--- config.mk ---
export PLATFORM = ihp-sg13g2
export DESIGN_NAME = hc259_flat
export DESIGN_NICKNAME = d
export VERILOG_FILES = /design/src/rtl/hc_pkg.sv /design/src/rtl/hc259_if.sv /design/src/rtl/hc_sync.sv /design/src/rtl/hc259.sv /design/src/flat_wrapper.sv
export SDC_FILE = /design/constraint.sdc
export NUM_CORES = 1
export LEC_CHECK = 0
export ABC_AREA = 1
export BUFFER_PORTS_ARGS = -buffer_cell sg13g2_buf_1
export CELL_PAD_IN_SITES_DETAIL_PLACEMENT = 1
export CELL_PAD_IN_SITES_GLOBAL_PLACEMENT = 1
export CORE_AREA = 18 18 81 84
export DETAILED_ROUTE_END_ITERATION = 12
export DIE_AREA = 0 0 99 102
export GPL_TIMING_DRIVEN = 0
export MAX_ROUTING_LAYER = Metal4
export PLACE_DENSITY = 0.75
export REMOVE_ABC_BUFFERS = 1
export SYNTH_ARGS = -nofsm -noshare
export SYNTH_HDL_FRONTEND = slang
export SYNTH_SLANG_ARGS = --single-unit
export TNS_END_PERCENT = 10
--- constraint.sdc ---
create_clock -name clk -period 1.3 [get_ports clk]
set_input_delay 0.13 -clock clk [delete_from_list [all_inputs] [get_ports clk]]
set_output_delay 0.13 -clock clk [all_outputs]
set_load 0.01 [all_outputs]
--- src/rtl/hc_pkg.sv ---
// Shared types and widths for the clocked 74xx component models.
package hc_pkg;

    localparam int HC_ADDR_W   = 3;
    localparam int HC_SETTLE_W = 4;

    // Encoding matches the {le_n, mr_n} pin pair directly.
    typedef enum logic [1:0] {
        MODE_DEMUX  = 2'b00,
        MODE_LATCH  = 2'b01,
        MODE_CLEAR  = 2'b10,
        MODE_MEMORY = 2'b11
    } mode_e;

    typedef struct packed {
        logic                 mr_n;
        logic                 le_n;
        logic                 d;
        logic [HC_ADDR_W-1:0] a;
    } pins_t;

endpackage

--- src/rtl/hc259_if.sv ---
// Pin bundle of the 74HC259 addressable latch; master drives the inputs, slave drives Q.
interface hc259_if;

    logic p1, p2, p3;
    logic p13, p14, p15;
    logic p4, p5, p6, p7;
    logic p9, p10, p11, p12;

    modport master (
        output p1, p2, p3, p13, p14, p15,
        input  p4, p5, p6, p7, p9, p10, p11, p12
    );

    modport slave (
        input  p1, p2, p3, p13, p14, p15,
        output p4, p5, p6, p7, p9, p10, p11, p12
    );

endinterface

--- src/rtl/hc_sync.sv ---
// Pin input stage: 2-flop synchronizer when HC259_SYNC_EN is defined, else a single capture register.
module hc_sync #(
    parameter int               W         = 1,
    parameter logic [W-1:0]     RESET_VAL = '0
) (
    input  logic         clk,
    input  logic         rst,
    input  logic [W-1:0] d,
    output logic [W-1:0] q
);

`ifdef HC259_SYNC_EN
    logic [W-1:0] meta;

    always_ff @(posedge clk or posedge rst) begin
        if (rst) begin
            meta <= RESET_VAL;
            q    <= RESET_VAL;
        end else begin
            meta <= d;
            q    <= meta;
        end
    end
`else
    always_ff @(posedge clk or posedge rst) begin
        if (rst) q <= RESET_VAL;
        else     q <= d;
    end
`endif

endmodule

--- src/rtl/hc259.sv ---
// 74HC259 8-bit addressable latch with address-settle qualification.
// Input stage depth is selected by HC259_SYNC_EN (see hc_sync).
module hc259
    import hc_pkg::*;
#(
    parameter int unsigned SETTLE_CYCLES = 1
) (
    input  logic    clk,
    input  logic    rst,
    hc259_if.slave  pins
);

    localparam logic [HC_SETTLE_W-1:0] SETTLE_MAX = HC_SETTLE_W'(SETTLE_CYCLES);
    // Reset sample decodes as MEMORY at address 0.
    localparam pins_t PIN_RST = '{mr_n: 1'b1, le_n: 1'b1, d: 1'b0, a: '0};

    pins_t                  raw;
    pins_t                  smp;
    logic [HC_ADDR_W-1:0]   a_prev;
    logic [HC_SETTLE_W-1:0] cnt_q;
    logic [HC_SETTLE_W-1:0] cnt_cur;
    logic                   addr_ok;
    mode_e                  mode;
    logic [7:0]             q;
    logic [7:0]             q_next;

    assign raw = {pins.p15, pins.p14, pins.p13, pins.p3, pins.p2, pins.p1};

    hc_sync #(
        .W         ($bits(pins_t)),
        .RESET_VAL (PIN_RST)
    ) u_sync (
        .clk (clk),
        .rst (rst),
        .d   (raw),
        .q   (smp)
    );

    // Count for the address sampled this cycle, so a fresh address is never qualified.
    always_comb begin
        cnt_cur = '0;
        if (smp.a == a_prev)
            cnt_cur = (cnt_q >= SETTLE_MAX) ? SETTLE_MAX : cnt_q + 4'd1;
        addr_ok = (cnt_cur == SETTLE_MAX);
    end

    always_ff @(posedge clk or posedge rst) begin
        if (rst) begin
            a_prev <= '0;
            cnt_q  <= '0;
        end else begin
            a_prev <= smp.a;
            cnt_q  <= cnt_cur;
        end
    end

    assign mode = mode_e'({smp.le_n, smp.mr_n});

    always_comb begin
        q_next = q;
        case (mode)
            MODE_LATCH: if (addr_ok) q_next[smp.a] = smp.d;
            MODE_DEMUX: begin
                q_next = '0;
                if (addr_ok) q_next[smp.a] = smp.d;
            end
            MODE_CLEAR: q_next = '0;
            default:    q_next = q;
        endcase
    end

    always_ff @(posedge clk or posedge rst) begin
        if (rst) q <= '0;
        else     q <= q_next;
    end

    assign pins.p4  = q[0];
    assign pins.p5  = q[1];
    assign pins.p6  = q[2];
    assign pins.p7  = q[3];
    assign pins.p9  = q[4];
    assign pins.p10 = q[5];
    assign pins.p11 = q[6];
    assign pins.p12 = q[7];

endmodule
--- src/flat_wrapper.sv ---
// flat-port wrapper written by rule: the top's interface ports become plain ports
module hc259_flat import hc_pkg::*;
#(
    parameter int unsigned SETTLE_CYCLES = 1
)
  (clk, rst, pins_p1, pins_p2, pins_p3, pins_p13, pins_p14, pins_p15, pins_p4, pins_p5, pins_p6, pins_p7, pins_p9, pins_p10, pins_p11, pins_p12);
  hc259_if pins_i ();
  input  logic clk;
  input  logic rst;
  input wire logic [$bits(pins_i.p1)-1:0] pins_p1;
  input wire logic [$bits(pins_i.p2)-1:0] pins_p2;
  input wire logic [$bits(pins_i.p3)-1:0] pins_p3;
  input wire logic [$bits(pins_i.p13)-1:0] pins_p13;
  input wire logic [$bits(pins_i.p14)-1:0] pins_p14;
  input wire logic [$bits(pins_i.p15)-1:0] pins_p15;
  output wire logic [$bits(pins_i.p4)-1:0] pins_p4;
  output wire logic [$bits(pins_i.p5)-1:0] pins_p5;
  output wire logic [$bits(pins_i.p6)-1:0] pins_p6;
  output wire logic [$bits(pins_i.p7)-1:0] pins_p7;
  output wire logic [$bits(pins_i.p9)-1:0] pins_p9;
  output wire logic [$bits(pins_i.p10)-1:0] pins_p10;
  output wire logic [$bits(pins_i.p11)-1:0] pins_p11;
  output wire logic [$bits(pins_i.p12)-1:0] pins_p12;
  assign pins_i.p1 = pins_p1;
  assign pins_i.p2 = pins_p2;
  assign pins_i.p3 = pins_p3;
  assign pins_i.p13 = pins_p13;
  assign pins_i.p14 = pins_p14;
  assign pins_i.p15 = pins_p15;
  assign pins_p4 = pins_i.p4;
  assign pins_p5 = pins_i.p5;
  assign pins_p6 = pins_i.p6;
  assign pins_p7 = pins_i.p7;
  assign pins_p9 = pins_i.p9;
  assign pins_p10 = pins_i.p10;
  assign pins_p11 = pins_i.p11;
  assign pins_p12 = pins_i.p12;
  hc259 #(.SETTLE_CYCLES(SETTLE_CYCLES)) u_core (.clk(clk), .rst(rst), .pins(pins_i));
endmodule
==> results_dict.tcl, run 1 <==
set metrics [dict create \
    outcome "finished, final reports clean" \
    grt_pass1_vias 654 \
    layout.nets 119 \
    slew_headroom_pct 90.7 \
    synthCells 83 \
    syn_avg_cell_area_um2 17.2 \
    pwr-share-clk_pct 21.1 \
    fmax_mhz 1020 \
    fin_skew_ns 0.00974 \
    post_cts_resized 0 \
    ys_ff_latch 17 \
    drt-total-wl_um 2650 \
    stdcell_count 112 \
    design_area_um2 1680 \
    critPathTopFamily "simple AND/OR/NAND/NOR gates" \
    cts_sinks 17 \
    antenna_found_initial 0 \
    syn_area_um2 1430 \
    grt_usage_pct 5.83 \
    dpl_cell_area_um2 1550 \
    critPathRequiredTime_ns 1.37 \
    fillCellCount 299 \
    ant_nets 0 \
    cts_hold_buf 0 \
    area_delta_synth_final_pct 17.5 \
    setup_viol 0 \
    drive_gt1_share_pct 7.14 \
    slew_violations 0 \
    internal_power_mw 0.826 \
    switchingPower_mw 0.175 \
    placed_cells 100 \
    worst_slew_pin_slew_ns 0.234 \
    place.gp.congestion 0.586 \
    rsz0062_at_grt "false" \
    yosysTopAreaCellShare_pct 58.3 \
    globalRouteOverflowTotal 0 \
    ir_drop_uv 1710 \
    pre_cts_ws_ns 0.329 \
    cts_max_path_buffers 2 \
    drc 0 \
    drtIter0Drc 40 \
    grt_pass1_wl_um 4300 \
    yosys-top-cells-area "dfrbpq_1, nor2b_1, a21oi_1, nand3_1, nor3_1" \
    slowest_delay_ns 0.28 \
    die-width_um 99 \
    via_per_inst 5.35 \
    yosysTopAreaCell "dfrbpq_1" \
    route.metal3.wl_um 1020 \
    whs_ns 0.0377 \
    cp_max_fo 8 \
    cts_made_buffers 5 \
    crit_type "reg2reg" \
    dpl.hpwl_um 1870 \
    hp-class "in2reg" \
    cp-start-kind "flip-flop" \
    grt_max_degree 9 \
    cp_slowest_cell "dfrbpq_1" \
    dieHeight_um 102 \
    drt-metal2-wl_um 1630 \
    multi_input_area_um2 557 \
    layout_common_cells "buf_1, dfrbpq_1, nor2b_1" \
    fin_util_pct 41.9 \
    path_clk_slew_ns 0.06 \
    p_sw_share_pct 17.4 \
    synth_warnings 1 \
    core_um2 4010 \
    seq_area_frac_synth_pct 58.3 \
    p_comb_share_pct 6.5 \
    worst-path-buf-inv 0 \
    yosysUniqueCellTypes 12 \
    postCtsSetupRepairBufs 0 \
    htreeDepth 2 \
    leakagePower_nw 139 \
    power.total_mw 1.00 \
    setup_ws_ns 0.316 \
    root_buffer "buf_2" \
    tritoncts "done" \
    seq_area_um2 833 \
    seq_power_share_pct 72.4 \
    die_area_um2 10100 \
    via_count 599 \
    fin_crit_sh_pct 75.7 \
    crit_arrival_ns 1.05 \
    fanout_violations 0 \
    num_rows 17 \
    path_cells "xnor2_1 > nand2_1 > nor2_2 > a21oi_1 > nor2_1" \
    powerDensity_nw_per_um2 597 \
    io_pins 16 \
    final.min_clock_period_ns 0.984 \
    clk-insertion-delay-late_ns 0.20 \
    tns_ns 0 \
    start_util_pct 35.6 \
    antenna_cells 0 \
    taps 0 \
    firstDrtPassIters 2 \
    wl_per_cell_um 23.7 \
    cap_violations 0 \
    report.final.hold_viol_count 0 \
    routed-wl-metal4_um 0 \
    end_kind "flip-flop" \
    port_buffers 15 \
]
-- cell type report --
class,count,area share [%]
Inverter,7,2.27
Clock inverter,3,0.973
Multi-Input combinational cell,59,33.2
Sequential cell,17,49.6
Clock buffer,5,2.70
Timing Repair Buffer,21,11.2
-- flip-flops by register name, indices dropped and copies added, names as in the netlist --
signal           flops
u_core.a_prev        3
u_core.q             8
u_core.u_sync.q      6
-- cell families (layout without fill, tap and decap cells) --
family / count (synthesis) / count (layout) / share of synthesized area [%]
AND/OR/NAND/NOR: 45 / 45 / 27.8
flip-flops: 17 / 17 / 58.3
AO/OA/AOI/OAI: 8 / 8 / 5.08
buffers and inverters: 7 / 36 / 2.67
XOR/XNOR: 6 / 6 / 6.10
-- final timing paths --
kind	startpoint	to	slack, ns	cells past startpoint
worst max-delay path	u_core.u_sync.q[2]	u_core.q[0]	0.32	5
worst max register to register	u_core.u_sync.q[2]	u_core.q[0]	0.32	5
worst min register to register	u_core.u_sync.q[2]	u_core.a_prev[2]	0.31	0
max in group asynchronous	rst	u_core.u_sync.q[4]	0.57	4
min in group asynchronous	rst	u_core.u_sync.q[3]	0.19	2
worst min-delay path	pins_p14	u_core.u_sync.q[4]	0.04	2
-- synthesized netlist by cell type, drive strengths merged --
library cell and instances:
a21oi 8, dfrbpq 17, inv 7, nand2 2
nand3 8, nor2 10, nor2b 17, nor3 8
xnor2 3, xor2 3
-- power groups by stage --
stage / Combinational [mW] / Sequential [mW] / Clock (mW)
finish: 0.0655 / 0.725 / 0.211
global route: 0.0737 / 0.725 / 0.252
CTS: 0.0597 / 0.725 / 0.220
detailed placement: 0.0591 / 0.736 / 0
global placement: 0.0551 / 0.735 / 0
floorplan: 0.0404 / 0.733 / 0
-- worst reg2reg max path: cells and delay by family (launching register included) --
kind	cells	stage delay (ns)
DFF	1	0.28
and+or+nand+nor	3	0.34
AOI/OAI and AO/OA	1	0.10
xor gates and xnor gates	1	0.14
-- per-layer routing --
metal	global-route usage [%]	share of wire (%)	vias to the layer above
Metal1	-	-	339
Metal2	11.7	62	260
Metal3	5.80	38	0
Metal4	0	0	0
Metal5	-	0	-
(Power assumes the default switching activity.)
==> inputs of run 2 (changes only) <==
ABC_AREA = 0   (was 1)
PLACE_DENSITY = 0.69   (was 0.75)
clock period = 0.85 ns   (was 1.3 ns; I/O delays follow)
==> run 2 against run 1 <==
Fmax is 16% higher. Power is 48% higher. Critical path depth down 2. Clock skew decreased by 0.0034 ns. Critical endpoint unchanged. Largest power group unchanged. Non-clock buffer count increased by 9.
==> results_dict.tcl, run 2 <==
set metrics [dict create \
    outcome "finished, final reports clean" \
    synth_top_flop_cell "dfrbpq_1" \
    hp-class "in2async" \
    yosys-top-cells-area "dfrbpq_1, mux2_1, nor2b_1, nor3_1, nor4_1" \
    synth-compound-area-share_pct 0 \
    top_regs "u_core.q x8, u_core.u_sync.q x6, u_core.a_prev x3" \
    yosysTopAreaCell "dfrbpq_1" \
    synth_comb_area_leader "simple AND/OR/NAND/NOR gates" \
    dieHeight_um 102 \
    design_area_um2 1630 \
    slew_violations 0 \
    largest_reg_flops 8 \
    place.gp.congestion 0.587 \
    grt_pass1_vias 545 \
    fin_skew_ns 0.00637 \
    path_cells "or4_1 > nor3_2 > mux2_1" \
    cp_max_fo 5 \
    cp_slowest_cell "or4_1" \
    crit_start "u_core.u_sync.q[1]" \
    grt_pass1_wl_um 3440 \
    ir_drop_uv 3070 \
    r2r_end "u_core.q[0]" \
    leakagePower_nw 147 \
    die_area_um2 10100 \
    synthMuxAreaShare_pct 11.8 \
    drc 0 \
    synth_common_cells "dfrbpq_1, mux2_1, nor2b_1" \
    slew_headroom_pct 90.9 \
    critPathRequiredTime_ns 0.92 \
    worst-path-buf-inv 0 \
    clk-insertion-delay-late_ns 0.19 \
    tns_ns 0 \
    stdcell_count 90 \
    cap_violations 0 \
    fmax_mhz 1180 \
    layout.nets 97 \
    seq_area_frac_synth_pct 67.8 \
    htreeDepth 2 \
    cts_sinks 17 \
    dpl_cell_area_um2 1350 \
    tritoncts "done" \
    synthXorXnorAreaFrac_pct 0 \
    yosysUniqueCellTypes 14 \
    grt_max_degree 9 \
    setup_viol 0 \
    dpl.hpwl_um 1470 \
    root_buffer "buf_2" \
    cts_max_path_buffers 2 \
    core_um2 4010 \
    syn_avg_cell_area_um2 23.6 \
    yosysTopAreaCellShare_pct 67.8 \
    firstDrtPassIters 3 \
    drtIter0Drc 25 \
    crit_type "reg2reg" \
    slowest_delay_ns 0.23 \
    whs_ns 0.140 \
    synth-simple-area-share_pct 19.1 \
    via_count 479 \
    area_delta_synth_final_pct 32.3 \
    largest_register "u_core.q" \
    report.final.hold_viol_count 0 \
    fanout_violations 0 \
    drive_gt1_share_pct 23.3 \
    rr_worst_depth 3 \
    die-width_um 99 \
    start_util_pct 30.6 \
    cts_made_buffers 5 \
    critPathTopFamily "simple AND/OR/NAND/NOR gates" \
    synthCells 52 \
    r2r_setup_slack_ns 0.004 \
    ant_nets 0 \
    rr_startpoint "u_core.u_sync.q[1]" \
    layout_common_cells "buf_1, dfrbpq_1, nor2b_1, mux2_1, buf_2" \
    cp-start-kind "flip-flop" \
    grt_usage_pct 4.54 \
    port_buffers 15 \
    rsz0062_at_grt "true" \
    wl_per_cell_um 22.7 \
    fillCellCount 281 \
    crit_arrival_ns 0.92 \
    globalRouteOverflowTotal 0 \
    powerDensity_nw_per_um2 911 \
    synth_warnings 1 \
    ys_ff_latch 17 \
    end_kind "flip-flop" \
    final.min_clock_period_ns 0.846 \
    via_per_inst 5.32 \
    syn_area_um2 1230 \
    worst_slew_pin_slew_ns 0.227 \
    io_pins 16 \
    num_rows 17 \
    yosysMostFrequentCell "dfrbpq_1" \
    drt-total-wl_um 2040 \
    placed_cells 69 \
    antenna_found_initial 0 \
    taps 0 \
    final_common_cell "buf_1" \
    fin_crit_sh_pct 99.5 \
    crit_cells 3 \
    path_clk_slew_ns 0.06 \
    antenna_cells 0 \
    power.total_mw 1.48 \
]
[run 2: cell count changes after synthesis, sizes merged, moves of 2 or more]
| cell | before | now |
|---|---|---|
| a21oi | 8 | 0 |
| inv | 7 | 3 |
| mux2 | 0 | 8 |
| nand3 | 8 | 1 |
| nor2 | 10 | 2 |
| nor2b | 17 | 8 |
| nor3 | 8 | 4 |
| nor4 | 0 | 2 |
| or2 | 0 | 2 |
| xnor2 | 3 | 0 |
| xor2 | 3 | 0 |
[run 2: where the power goes]
part	internal [mW]	switching, mW
Combinational	0.0347	0.0298
Clock	0.127	0.182
Sequential	1.09	0.0160
[run 2: cell families after synthesis]
| kind of cell | count (synthesis) |
|---|---|
| AND/OR/NAND/NOR | 24 |
| buffers and inverters | 3 |
| multiplexers | 8 |
| flip-flops | 17 |
[run 2: per-layer routing]
metal / vias up / GRT usage [%] / routed length, um
Metal5: - / - / 0
Metal4: 0 / 0 / 7
Metal3: 2 / 5.24 / 864
Metal2: 212 / 8.18 / 1170
Metal1: 265 / - / -
[run 2: worst max-delay path by stage]
stage	endpoint
3_5_place_dp	u_core.q[5]
3_3_place_gp	u_core.q[5]
2_1_floorplan	u_core.q[3]
4_1_cts	u_core.q[2]
6_report	u_core.q[0]
5_1_grt	u_core.q[7]
[run 2: cell type report]
type | instances | area (um^2) | share of cell area, %
Clock buffer | 5 | 45.4 | 2.79
Sequential cell | 17 | 842 | 51.8
Clock inverter | 3 | 16.3 | 1.00
Multi-Input combinational cell | 32 | 430 | 26.5
Timing Repair Buffer | 30 | 276 | 17.0
Inverter | 3 | 16.3 | 1.00
[run 2: worst register-to-register path, stage delays in order, from the launching register on]
cell,delay (ns)
dfrbpq_2,0.21
or4_1,0.23
nor3_2,0.12
mux2_1,0.18
[run 2: per-stage QoR]
stage,worst slack [ns],utilization [%]
after floorplan,0.0686,-
after global placement,-0.0111,33.3
after detailed placement,-0.0196,33.7
after CTS,0.000796,37.9
after global routing,-0.0450,40.5
final,0.00391,40.5
[run 2: repair_timing]
item                                    CTS  global route
gates resized for setup                   1            13
setup buffers                             1             6
pin swaps                                 1             7
endpoints found under the setup margin    3             8
hold endpoints to repair                  6             0
hold buffers                              6             0
==> inputs of run 3 (changes only) <==
PLACE_DENSITY = default   (was 0.69)
PLACE_DENSITY_LB_ADDON = 0.1   (was default)
REMOVE_ABC_BUFFERS = default   (was 1)
==> run 3 against run 2 <==
The flow now finishes with violations (setup timing). Via count shrank 3.8%. Power fell by 0.70%. First-iteration DRC count fell by 52%. Worst setup slack lost 0.010 ns. Non-clock buffer count shrank 4. Fmax shrank 1.2%. Clock power hardly changed. Routed wire length down 5.4%. Clock skew about the same. Sequential cell count did not move. Critical path depth stayed put. Global-route usage fell by 0.23 points. Highest routed layer is now Metal3.
==> results_dict.tcl, run 3 (same netlist as run 2, synthesis figures left out) <==
set metrics [dict create \
    leakagePower_nw 152 \
    taps 0 \
    hp-class "in2async" \
    core_um2 4010 \
    slew_violations 0 \
    crit_type "reg2reg" \
    setup_viol 1 \
    num_rows 17 \
    critPathRequiredTime_ns 0.92 \
    report.final.hold_viol_count 0 \
    stdcell_count 86 \
    final.min_clock_period_ns 0.856 \
    antenna_found_initial 0 \
    placed_cells 69 \
    clk-insertion-delay-late_ns 0.19 \
    cts_sinks 17 \
    routed-wl-metal4_um 0 \
    start_util_pct 30.6 \
    dieHeight_um 102 \
    grt_max_degree 9 \
    drt-metal2-wl_um 1010 \
    crit_arrival_ns 0.93 \
    drive_gt1_share_pct 16.3 \
    top_layer "Metal3" \
    r2r_end "u_core.q[6]" \
    crit_cells 3 \
    cts_made_buffers 5 \
    worst-path-buf-inv 0 \
    rr_startpoint "u_core.u_sync.q[2]" \
    grt_pass1_wl_um 3290 \
    dpl.hpwl_um 1440 \
    ir_drop_uv 4490 \
    rsz0062_at_grt "true" \
    grt_usage_pct 4.31 \
    slowest_delay_ns 0.23 \
    power.total_mw 1.47 \
    tritoncts "done" \
    firstDrtPassIters 4 \
    wl_per_cell_um 22.5 \
    fin_skew_ns 0.00623 \
    grt_pass1_vias 532 \
    place.gp.congestion 0.598 \
    final_common_cell "buf_1" \
    powerDensity_nw_per_um2 940 \
    synthesis.nets 60 \
    layout.nets 93 \
    cp_max_fo 5 \
    cp_slowest_cell "dfrbpq_1" \
    outcome "finished, violations left" \
    antenna_cells 0 \
    top_regs "u_core.q x8, u_core.u_sync.q x6, u_core.a_prev x3" \
    worst_slew_pin_slew_ns 0.220 \
    drt-total-wl_um 1930 \
    pre_cts_ws_ns -0.0676 \
    path_cells "nand4_1 > nor3_1 > mux2_1" \
    whs_ns 0.141 \
    largest_reg_flops 8 \
    path_clk_slew_ns 0.05 \
    end_kind "flip-flop" \
    fin_crit_sh_pct 101 \
    fanout_violations 0 \
    drtIter0Drc 12 \
    io_pins 16 \
    tns_ns -0.00609 \
    via_per_inst 5.36 \
    violations "setup timing" \
    via_count 461 \
    layout_common_cells "buf_1, dfrbpq_1, nor2b_1, mux2_1" \
    drc 0 \
    rr_worst_depth 3 \
    r2r_setup_slack_ns -0.006 \
    cts_max_path_buffers 2 \
    cp-start-kind "flip-flop" \
    critPathTopFamily "simple AND/OR/NAND/NOR gates" \
    die-width_um 99 \
    root_buffer "buf_2" \
    design_area_um2 1560 \
    port_buffers 15 \
    ant_nets 0 \
    route.metal3.wl_um 924 \
    die_area_um2 10100 \
    globalRouteOverflowTotal 0 \
    htreeDepth 2 \
    largest_register "u_core.q" \
    fmax_mhz 1170 \
    fin_util_pct 39.0 \
    cap_violations 0 \
    dpl_cell_area_um2 1350 \
    slew_headroom_pct 91.2 \
    setup_ws_ns -0.00609 \
    area_delta_synth_final_pct 27.3 \
]
run 3: worst max-delay path by stage:
stage	from	end	slack [ns]
finish	u_core.u_sync.q[2]	u_core.q[6]	-0.006
global route	u_core.a_prev[2]	u_core.q[6]	-0.04
global placement	u_core.a_prev[0]	u_core.q[5]	-0.02
floorplan	u_core.a_prev[0]	u_core.q[3]	0.07
CTS	u_core.a_prev[1]	u_core.q[6]	-0.008
detailed placement	rst	u_core.q[3]	-0.07
run 3: worst reg2reg max path: cells and delay by family, from the launching register on:
| kind | cells | stage delay (ns) |
|---|---|---|
| and+or+nand+nor | 2 | 0.33 |
| DFF | 1 | 0.23 |
| muxes | 1 | 0.19 |
run 3: routing by layer:
metal | vias up | track usage [%]
Metal5 | - | -
Metal4 | 0 | 0
Metal3 | 0 | 5.35
Metal2 | 202 | 7.29
Metal1 | 259 | -
run 3: what timing repair did:
item | in CTS | in global routing
gates resized for setup | 2 | 5
endpoints found under the setup margin | 5 | 7
hold buffers | 6 | 0
endpoints found under the hold margin | 6 | 0
setup buffers | 1 | 2
pin swaps | 1 | 3
run 3: report_power, final:
group          internal [mW]  total (mW)  switching, mW
logic                 0.0322      0.0587         0.0264
clock network          0.127       0.306          0.178
registers               1.09        1.11         0.0148
run 3: area by class of cell:
class | instances | area, um^2
Fill cell | 279 | 2450
Sequential cell | 17 | 842
Multi-Input combinational cell | 32 | 401
Timing Repair Buffer | 26 | 243
Clock buffer | 5 | 45.4
Clock inverter | 3 | 16.3
Inverter | 3 | 16.3
